`src/rtl/match_accumulator.sv`:
```
// Converts adder-tree mismatch counts into signed segment correlations and sums SEG_NUM of them per code phase.
// Define PEAK_SEARCH_EN to track the peak |correlation| and its index across a sweep.
module match_accumulator #(
    parameter int SEG_NUM = 3,
    parameter int SEG_LEN = 341
) (
    input  logic               clk,
    input  logic               rst_b,
    input  logic               start,
    input  logic [9:0]         sweep_len,
    input  logic               in_valid,
    input  logic [8:0]         cnt_in,
    output logic               corr_valid,
    output logic signed [10:0] corr_out,
    output logic [9:0]         corr_index,
    output logic [9:0]         peak_value,
    output logic [9:0]         peak_index,
    output logic               done,
    output logic               busy
);

    localparam int SEG_CW = (SEG_NUM > 1) ? $clog2(SEG_NUM) : 1;
    localparam int TOT_W  = $clog2(1024 * SEG_NUM + 1);

    typedef enum logic [1:0] {IDLE, RUN, FLUSH} state_t;

    state_t              state;
    logic [SEG_CW-1:0]   seg_cnt;
    logic signed [10:0]  acc;
    logic [9:0]          idx_cnt;
    logic [9:0]          sweep_len_reg;
    logic [TOT_W-1:0]    accept_cnt;
    logic [TOT_W-1:0]    seg_total;
    logic [1:0]          vld_dly;

    logic                restart;
    logic                accept;
    logic                seg_last;
    logic signed [9:0]   seg;
    logic signed [10:0]  seg_ext;
    logic signed [10:0]  sum;

    always_comb begin
        restart  = start && (sweep_len != 10'd0);
        // start wins over a coincident in_valid; accepting begins the next cycle
        accept   = (state == RUN) && in_valid && !start;
        seg      = 10'(SEG_LEN) - {cnt_in, 1'b0};
        seg_ext  = {seg[9], seg};
        sum      = (seg_cnt == '0) ? seg_ext : acc + seg_ext;
        seg_last = (seg_cnt == SEG_CW'(SEG_NUM - 1));
    end

    assign busy = (state != IDLE);

    always_ff @(posedge clk or negedge rst_b) begin
        if (!rst_b) begin
            state         <= IDLE;
            seg_cnt       <= '0;
            acc           <= '0;
            idx_cnt       <= '0;
            sweep_len_reg <= '0;
            accept_cnt    <= '0;
            seg_total     <= '0;
            vld_dly       <= '0;
            corr_valid    <= 1'b0;
            corr_out      <= '0;
            corr_index    <= '0;
            done          <= 1'b0;
        end else if (restart) begin
            // Aborts any sweep in progress: in-flight segments are dropped with the delay line
            state         <= RUN;
            seg_cnt       <= '0;
            acc           <= '0;
            idx_cnt       <= '0;
            sweep_len_reg <= sweep_len;
            accept_cnt    <= '0;
            seg_total     <= TOT_W'(sweep_len) * TOT_W'(SEG_NUM);
            vld_dly       <= '0;
            corr_valid    <= 1'b0;
            corr_out      <= '0;
            corr_index    <= '0;
            done          <= 1'b0;
        end else begin
            corr_valid <= 1'b0;
            done       <= 1'b0;
            vld_dly    <= {vld_dly[0], accept};

            if (accept)
                accept_cnt <= accept_cnt + TOT_W'(1);

            case (state)
                RUN:     if (accept && (accept_cnt == seg_total - TOT_W'(1))) state <= FLUSH;
                FLUSH:   if (done) state <= IDLE;
                default: state <= IDLE;
            endcase

            if (vld_dly[1]) begin
                acc <= sum;
                if (seg_last) begin
                    seg_cnt    <= '0;
                    corr_out   <= sum;
                    corr_valid <= 1'b1;
                    corr_index <= idx_cnt;
                    idx_cnt    <= idx_cnt + 10'd1;
                    if (idx_cnt == sweep_len_reg - 10'd1)
                        done <= 1'b1;
                end else begin
                    seg_cnt <= seg_cnt + SEG_CW'(1);
                end
            end
        end
    end

`ifdef PEAK_SEARCH_EN
    logic       corr_fire;
    logic [9:0] mag;

    // Magnitude of the value being registered into corr_out this cycle; -1023 maps to 1023
    assign corr_fire = vld_dly[1] && seg_last;
    assign mag       = sum[10] ? 10'(-sum) : 10'(sum);

    always_ff @(posedge clk or negedge rst_b) begin
        if (!rst_b) begin
            peak_value <= '0;
            peak_index <= '0;
        end else if (restart) begin
            peak_value <= '0;
            peak_index <= '0;
        end else if (corr_fire && (mag > peak_value)) begin
            // strictly greater: ties keep the earliest index
            peak_value <= mag;
            peak_index <= idx_cnt;
        end
    end
`else
    assign peak_value = '0;
    assign peak_index = '0;
`endif

endmodule

```
`config.mk`:
```
export PLATFORM = ihp-sg13g2
export DESIGN_NAME = match_accumulator
export DESIGN_NICKNAME = d
export VERILOG_FILES = /design/src/rtl/match_accumulator.sv
export SDC_FILE = /design/constraint.sdc
export NUM_CORES = 1
export LEC_CHECK = 0
export ABC_AREA = 1
export BUFFER_PORTS_ARGS = -buffer_cell sg13g2_buf_4
export CORE_AREA = 18 18 168 171
export CTS_BUF_LIST = sg13g2_buf_16
export DETAILED_ROUTE_END_ITERATION = 10
export DIE_AREA = 0 0 186 189
export GPL_ROUTABILITY_DRIVEN = 0
export PLACE_DENSITY = 0.62
export SLEW_MARGIN = 20
export SYNTH_ARGS = -nofsm -noshare
export SYNTH_HDL_FRONTEND = slang
export SYNTH_SLANG_ARGS = --single-unit
```
`constraint.sdc`:
```
create_clock -name clk -period 2.15 [get_ports clk]
set_clock_uncertainty 0.05 [all_clocks]
set_input_delay 0.3225 -clock clk [delete_from_list [all_inputs] [get_ports clk]]
set_output_delay 0.3225 -clock clk [all_outputs]
set_load 0.005 [all_outputs]
```
`ihp-sg13g2_excerpts/config.mk`:
```
# Excerpt of ihp-sg13g2/config.mk
# A value set with ?= is a default, which the design's own settings replace.
export DONT_USE_CELLS += \
sg13g2_lgcp_1 \
sg13g2_sighold \
sg13g2_slgcp_1 \
sg13g2_dfrbp_2
export IO_PLACER_V ?= Metal2
export IO_PLACER_H ?= Metal3
export MIN_ROUTING_LAYER    ?= Metal2
export MAX_ROUTING_LAYER    ?= Metal5
```
`ihp-sg13g2_excerpts/tech.lef`:
```
# Excerpt of ihp-sg13g2/lef/sg13g2_tech.lef
LAYER Metal2
  TYPE ROUTING ;
  DIRECTION VERTICAL ;
  PITCH 0.48 ;
  WIDTH 0.20 ;
END Metal2
LAYER Metal3
  TYPE ROUTING ;
  DIRECTION HORIZONTAL ;
  PITCH 0.42 ;
  WIDTH 0.20 ;
END Metal3
LAYER Metal4
  TYPE ROUTING ;
  DIRECTION VERTICAL ;
  PITCH 0.48 ;
  WIDTH 0.20 ;
END Metal4
LAYER Metal5
  TYPE ROUTING ;
  DIRECTION HORIZONTAL ;
  PITCH 0.42 ;
  WIDTH 0.20 ;
END Metal5
# Excerpt of ihp-sg13g2/lef/sg13g2_stdcell.lef
SITE CoreSite
  CLASS CORE ;
  SIZE 0.48 BY 3.78 ;
END CoreSite
```
`ihp-sg13g2_excerpts/setRC.tcl`:
```
# Excerpt of ihp-sg13g2/setRC.tcl
# Resistance in kohm and capacitance in pF, per um of wire. Final timing uses extracted values instead.
set_layer_rc -layer Metal2 -resistance 2.53519E-03 -capacitance 1.69121E-04
set_layer_rc -layer Metal3 -resistance 1.54329E-03 -capacitance 1.82832E-04
set_layer_rc -layer Metal4 -resistance 6.31424E-04 -capacitance 1.66454E-04
set_layer_rc -layer Metal5 -resistance 6.84051E-04 -capacitance 8.57431E-05
set_wire_rc -signal -resistance 2.07259E-03 -capacitance 1.73072E-04
set_wire_rc -clock -resistance 2.48603E-03 -capacitance 1.44812E-04
```
`ihp-sg13g2_excerpts/cells.lib`:
```
/* Excerpt of the cell library that the flow read, with its values unchanged. It holds, for a
   selection of cell families, the type with the most total area after synthesis. Some cells of the
   worst setup path after layout are included. Some of that path's arcs have their delay table, in
   full. Other cells, attributes and tables are omitted. */
/* ihp-sg13g2/lib/sg13g2_stdcell_typ_1p20V_25C.lib */
library (sg13g2_stdcell_typ_1p20V_25C) {
  delay_model : table_lookup;
  capacitive_load_unit (1,pf);
  leakage_power_unit : "1pW";
  time_unit : "1ns";
  voltage_unit : "1V";
  nom_temperature : 25;
  nom_voltage : 1.2;
  operating_conditions (sg13g2_stdcell_typ_1p20V_25C) {
    process : 1;
    temperature : 25;
    voltage : 1.2;
  }
  lu_table_template (TIMING_DELAY_7x7ds1) {
    variable_1 : input_net_transition;
    variable_2 : total_output_net_capacitance;
  }
  cell (sg13g2_dfrbpq_1) {
    area : 48.9888;
    cell_leakage_power : 510.516;
    pin (Q) {
      direction : "output";
      function : "IQ";
    }
    pin (CLK) {
      direction : "input";
      capacitance : 0.00276968;
    }
    pin (D) {
      direction : "input";
      capacitance : 0.00141962;
    }
    pin (RESET_B) {
      direction : "input";
      capacitance : 0.00508666;
    }
    ff (IQ,IQN) {
      clear : "RESET_B'";
      clocked_on : "CLK";
      next_state : "D";
    }
  }
  cell (sg13g2_nand2_1) {
    area : 7.2576;
    cell_leakage_power : 81.2456;
    pin (Y) {
      direction : "output";
      function : "!(A*B)";
    }
    pin (A) {
      direction : "input";
      capacitance : 0.00288593;
    }
    pin (B) {
      direction : "input";
      capacitance : 0.00297812;
    }
  }
  cell (sg13g2_nor3_2) {
    area : 16.3296;
    pin (Y) {
      direction : "output";
      function : "!(A+B+C)";
      timing () {
        related_pin : "C";
        timing_sense : negative_unate;
        timing_type : combinational;
        cell_rise (TIMING_DELAY_7x7ds1) {
          index_1 ("0.0186, 0.0966, 0.174, 0.3294, 0.6408, 1.263, 2.5074");
          index_2 ("0.001, 0.0468, 0.078, 0.1296, 0.216, 0.36, 0.6");
          values ( \
            "0.0462979, 0.253526, 0.390759, 0.617562, 0.997037, 1.62928, 2.68308", \
            "0.0695274, 0.282839, 0.420789, 0.648393, 1.02916, 1.66096, 2.71514", \
            "0.0837911, 0.313448, 0.451341, 0.678827, 1.05892, 1.69223, 2.74592", \
            "0.103388, 0.372808, 0.514885, 0.74282, 1.1224, 1.75539, 2.80949", \
            "0.131708, 0.469908, 0.631673, 0.872589, 1.25616, 1.88833, 2.94145", \
            "0.171893, 0.606864, 0.806901, 1.08925, 1.50625, 2.1514, 3.20189", \
            "0.229713, 0.794729, 1.05377, 1.40776, 1.91268, 2.63493, 3.73142" \
          );
        }
      }
    }
    pin (A) {
      direction : "input";
      capacitance : 0.00575969;
    }
    pin (B) {
      direction : "input";
      capacitance : 0.0057518;
    }
    pin (C) {
      direction : "input";
      capacitance : 0.00557185;
    }
  }
  cell (sg13g2_o21ai_1) {
    area : 9.072;
    cell_leakage_power : 126.64;
    pin (Y) {
      direction : "output";
      function : "!((A1+A2)*B1)";
    }
    pin (A1) {
      direction : "input";
      capacitance : 0.00337155;
    }
    pin (A2) {
      direction : "input";
      capacitance : 0.0033406;
    }
    pin (B1) {
      direction : "input";
      capacitance : 0.00320963;
    }
  }
  cell (sg13g2_xnor2_1) {
    area : 14.5152;
    pin (Y) {
      direction : "output";
      function : "!(A^B)";
      timing () {
        related_pin : "B";
        timing_sense : non_unate;
        timing_type : combinational;
        cell_rise (TIMING_DELAY_7x7ds1) {
          index_1 ("0.0186, 0.0966, 0.174, 0.3294, 0.6408, 1.263, 2.5074");
          index_2 ("0.001, 0.0234, 0.039, 0.0648, 0.108, 0.18, 0.3");
          values ( \
            "0.04714, 0.18021, 0.270233, 0.418857, 0.667403, 1.08137, 1.77114", \
            "0.0754391, 0.216223, 0.306536, 0.455278, 0.70431, 1.11826, 1.80917", \
            "0.0931871, 0.250497, 0.341779, 0.490536, 0.739384, 1.15429, 1.84316", \
            "0.117208, 0.310498, 0.410206, 0.56315, 0.812356, 1.22616, 1.91621", \
            "0.149833, 0.402467, 0.524303, 0.697577, 0.959387, 1.37655, 2.06584", \
            "0.191337, 0.52849, 0.685582, 0.903255, 1.20989, 1.66133, 2.36013", \
            "0.243792, 0.692733, 0.905899, 1.19166, 1.58563, 2.13011, 2.91259" \
          );
        }
      }
    }
    pin (A) {
      direction : "input";
      capacitance : 0.00562179;
    }
    pin (B) {
      direction : "input";
      capacitance : 0.00508831;
    }
  }
}
```
The excerpt's cells in the synthesized netlist --
Cells by type:
- dfrbpq_1 | number 83, area of all instances 4066.1 sq um
- nand2_1 | number 83, area of all instances 602.4 sq um
- o21ai_1 | number 60, area of all instances 544.3 sq um
- xnor2_1 | number 36, area of all instances 522.5 sq um
- nor3_2 | number 2, area of all instances 32.7 sq um
- other types (29) | number 350, area of all instances 3095.2 sq um
- all cells | number 614, area of all instances 8863.2 sq um

Worst setup path after layout, arc by arc --
Loads are pin plus wire capacitance. Wire resistance can move a delay away from a plain table lookup.
Start of the path: path kind register to register, clock arrival at the launching flip-flop 0.2109 ns
Arc by arc:
- dfrbpq_1 | pins CLK -> Q, edge in and out rise -> fall, wire delay to the input 0.0000 ns, slew at the input 0.0247 ns, fanout 8, load 0.0398 pF, cell delay 0.2484 ns
- nor2_2 | pins A -> Y, edge in and out fall -> rise, wire delay to the input 0.0003 ns, slew at the input 0.1270 ns, fanout 2, load 0.0125 pF, cell delay 0.1077 ns
- nand2b_2 | pins B -> Y, edge in and out rise -> fall, wire delay to the input 0.0001 ns, slew at the input 0.0761 ns, fanout 2, load 0.0121 pF, cell delay 0.0711 ns
- nor2_2 | pins B -> Y, edge in and out fall -> rise, wire delay to the input 0.0001 ns, slew at the input 0.0556 ns, fanout 2, load 0.0089 pF, cell delay 0.0672 ns
- inv_1 | pins A -> Y, edge in and out rise -> fall, wire delay to the input 0.0001 ns, slew at the input 0.0584 ns, fanout 1, load 0.0060 pF, cell delay 0.0447 ns
- nor2_2 | pins B -> Y, edge in and out fall -> rise, wire delay to the input 0.0001 ns, slew at the input 0.0313 ns, fanout 2, load 0.0090 pF, cell delay 0.0595 ns
- inv_1 | pins A -> Y, edge in and out rise -> fall, wire delay to the input 0.0000 ns, slew at the input 0.0564 ns, fanout 2, load 0.0097 pF, cell delay 0.0546 ns
- nor3_2 | pins C -> Y, edge in and out fall -> rise, wire delay to the input 0.0001 ns, slew at the input 0.0419 ns, fanout 2, load 0.0158 pF, cell delay 0.1206 ns
- nand2_2 | pins A -> Y, edge in and out rise -> fall, wire delay to the input 0.0002 ns, slew at the input 0.1314 ns, fanout 2, load 0.0123 pF, cell delay 0.0866 ns
- nor2_2 | pins B -> Y, edge in and out fall -> rise, wire delay to the input 0.0001 ns, slew at the input 0.0644 ns, fanout 2, load 0.0096 pF, cell delay 0.0722 ns
- nand2b_1 | pins B -> Y, edge in and out rise -> fall, wire delay to the input 0.0000 ns, slew at the input 0.0622 ns, fanout 2, load 0.0083 pF, cell delay 0.0838 ns
- xnor2_1 | pins B -> Y, edge in and out fall -> rise, wire delay to the input 0.0000 ns, slew at the input 0.0630 ns, fanout 2, load 0.0104 pF, cell delay 0.1208 ns
- nor2_1 | pins B -> Y, edge in and out rise -> fall, wire delay to the input 0.0001 ns, slew at the input 0.1154 ns, fanout 1, load 0.0033 pF, cell delay 0.0545 ns
- a21oi_1 | pins B1 -> Y, edge in and out fall -> rise, wire delay to the input 0.0000 ns, slew at the input 0.0354 ns, fanout 1, load 0.0052 pF, cell delay 0.0758 ns
- nand4_1 | pins A -> Y, edge in and out rise -> fall, wire delay to the input 0.0001 ns, slew at the input 0.0730 ns, fanout 1, load 0.0142 pF, cell delay 0.1834 ns
- nand2_1 | pins A -> Y, edge in and out fall -> rise, wire delay to the input 0.0004 ns, slew at the input 0.1866 ns, fanout 2, load 0.0086 pF, cell delay 0.0933 ns
- inv_1 | pins A -> Y, edge in and out rise -> fall, wire delay to the input 0.0000 ns, slew at the input 0.0728 ns, fanout 1, load 0.0035 pF, cell delay 0.0414 ns
- nor3_1 | pins C -> Y, edge in and out fall -> rise, wire delay to the input 0.0000 ns, slew at the input 0.0270 ns, fanout 1, load 0.0020 pF, cell delay 0.0663 ns
At the end point: arrival 1.8645 ns, required time 2.1800 ns, setup slack 0.3156 ns

==> out/metrics.cfg <==
[routing]
vias = 3961
detail-route-antenna-nets = 0
drt-initial-drc-count = 161
route.metal4.wl_um = 247
drc = 0
avgRoutedWirePerCell_um = 22.2
first_pass_iters = 4
routed_via_density = 5.66
wirelength_mm = 15.5
wl_metal3_mm = 6.65
wirelength_metal2_mm = 8.64

[global_route]
overflow = 0
grtUsageTotal_pct = 6.19
grt_pass1_vias = 4082
grt_start_max_net_pins = 17
antenna_found_initial = 0
grt_pass1_wl_mm = 25.3

[placement]
portBuffers = 46
dp_cells = 670
hpwl_mm = 12.4
postPlaceCellArea_um2 = 9580

[cells_and_area]
final_cell_mix = 83 x inv_1, 83 x nand2_1, 83 x dfrbpq_1, 60 x o21ai_1, 49 x nor2_1
top_register = accept_cnt
multiInputGateArea_um2 = 4040
syn_to_final_growth_pct = 17.6
design_area_um2 = 10400
finalNetCount = 712
utilization_pct = 46.0
antennaDiodeCount = 0
seq_area_um2 = 4070
fillers = 1374
largest_reg_flops = 12
final_cells = 700
drive_gt1_share_pct = 15.9

[clock_tree]
hold_buffers = 0
cts_setup_buffers = 0
ctsResizeCount = 0
insertion_delay_ns = 0.21
cts-buffers-inserted = 17
cts_max_path_buffers = 2
cts_tree = built
clk_pin_slew_worst_paths_ns = 0.02
h-tree-depth = 4
cts.sinks = 83
cts_root_buf = buf_16

[floorplanning]
start_util_pct = 39.1
ios = 67
fp.dieW_um = 186
tapCellCount = 0
rows = 40
fp.dieH_um = 189
die_area_um2 = 35200
core_um2 = 22600

[synth]
synth-main-ff-cell = dfrbpq_1
avgSynthCellArea_um2 = 14.4
ys_warn_count = 1
synthesis.area_um2 = 8860
ys_ff_latch = 83
synth_top_area_share_pct = 45.9
yosysSeqAreaShare_pct = 45.9
post-synth-top-area-cell = dfrbpq_1
synth_cell_types = 34
syn_inst = 614
synthTopCellsByArea = dfrbpq_1 46%, nand2_1 6.8%, o21ai_1 6.1%, xnor2_1 5.9%, inv_1 4.3%

[timing]
finalHoldViolations = 0
finalCriticalPeriod_ns = 1.83
relSlewSlack_pct = 90.5
finalSetupTns_ns = 0
drv_fanout = 1
setup_violations = 0
rsz0062_at_grt = false
worstMarginPinSlew_ns = 0.239
post-route-period-util_pct = 85.3
clock.fmax_mhz = 545
maxSlewViolCount = 0

[worst_setup_path]
worstSetupPathType = reg2reg
worst_r2r_endpoint = state[1]$_DFFE_PN0P_
arrival_ns = 1.86
startpoint_type = register
cp_max_fo = 8
rr_worst_depth = 17
reg2reg_slack_ns = 0.32
worst_setup_path_end_kind = register
crit_required_ns = 2.18
r2r_start = sweep_len_reg[0]$_DFFE_PN0P_

[power]
p_per_area_nw_per_um2 = 426
vdd_drop_max_mv = 11.1
leakage_nw = 822

[hold_path]
min_delay_path_depth = 1
whs_endpoint = vld_dly[1]$_DFF_PN0_
hold_start = vld_dly[0]$_DFF_PN0_
min_path_type = reg2reg

[run]
max_cap_violations = 0

[status]
violations = fanout limit
outcome = complete, but fails checks

[cells by family after synthesis]
logic type	share of synthesized area, %
AOI/OAI and AO/OA	9.78
DFF	45.9
other	0.0819
muxes	1.64
buffers and inverters	8.48
and+or+nand+nor	25.3
xor gates and xnor gates	8.84
[how the worst max path moves through the flow]
stage	startpoint	end	slack [ns]	cells after the start
2_1_floorplan	cnt_in[2]	acc[10]$_DFFE_PN0P_	0.53	17
3_3_place_gp	cnt_in[0]	corr_out[10]$_DFFE_PN0P_	0.27	18
3_5_place_dp	cnt_in[0]	corr_out[10]$_DFFE_PN0P_	0.20	18
5_1_grt	sweep_len_reg[0]$_DFFE_PN0P_	state[1]$_DFFE_PN0P_	0.06	17
6_report	sweep_len_reg[0]$_DFFE_PN0P_	state[1]$_DFFE_PN0P_	0.32	17
4_1_cts	sweep_len_reg[0]$_DFFE_PN0P_	state[1]$_DFFE_PN0P_	0.29	17
[area by class of cell]
type | instances | share of cell area, %
tie cells | 20 | 1.39
multi-input cells | 413 | 38.7
repair buffers | 77 | 8.58
clock buffers | 17 | 7.40
clock inverters | 13 | 0.679
inverters | 77 | 4.21
flip-flops and latches | 83 | 39.0
[power by group]
| group | internal (mW) | switching [mW] | total (mW) |
|---|---|---|---|
| Clock | 1.16 | 0.509 | 1.67 |
| Combinational | 0.227 | 0.272 | 0.498 |
| Sequential | 2.23 | 0.0548 | 2.28 |
[cell usage after synthesis, drive strengths merged (3+ instances only)]
| library cell | instances |
|---|---|
| nand3 | 20 |
| buf | 40 |
| xor2 | 18 |
| o21ai | 60 |
| nand4 | 5 |
| and2 | 3 |
| nor2b | 12 |
| inv | 77 |
| mux2 | 8 |
| nor2 | 64 |
| dfrbpq | 83 |
| nor3 | 32 |
| nand2 | 99 |
| nand3b | 5 |
| xnor2 | 36 |
| nand2b | 13 |
| a22oi | 5 |
| a21oi | 24 |
[metrics by stage]
stage	total power, mW	hold WS (ns)	setup slack, ns
after floorplan	2.63	0.196	0.534
after global placement	2.78	0.203	0.265
after CTS	4.48	0.217	0.292
final	4.45	0.214	0.316
after global routing	4.61	0.231	0.0610
after detailed placement	2.79	0.207	0.201
[critical path, cell delays in order, from the launching register on]
cell	delay (ns)
dfrbpq_1	0.25
nor2_2	0.11
nand2b_2	0.07
nor2_2	0.07
inv_1	0.04
nor2_2	0.06
inv_1	0.05
nor3_2	0.12
nand2_2	0.09
nor2_2	0.07
nand2b_1	0.08
xnor2_1	0.12
nor2_1	0.05
a21oi_1	0.08
nand4_1	0.18
nand2_1	0.09
inv_1	0.04
nor3_1	0.07
[layer usage]
| layer | track usage (%) | part of all wire [%] |
|---|---|---|
| Metal4 | 0 | 1.6 |
| Metal2 | 15.4 | 56 |
| Metal3 | 9.84 | 43 |
| Metal5 | 0 | 0.058 |
Note: power is estimated with default switching activity, not from simulation.
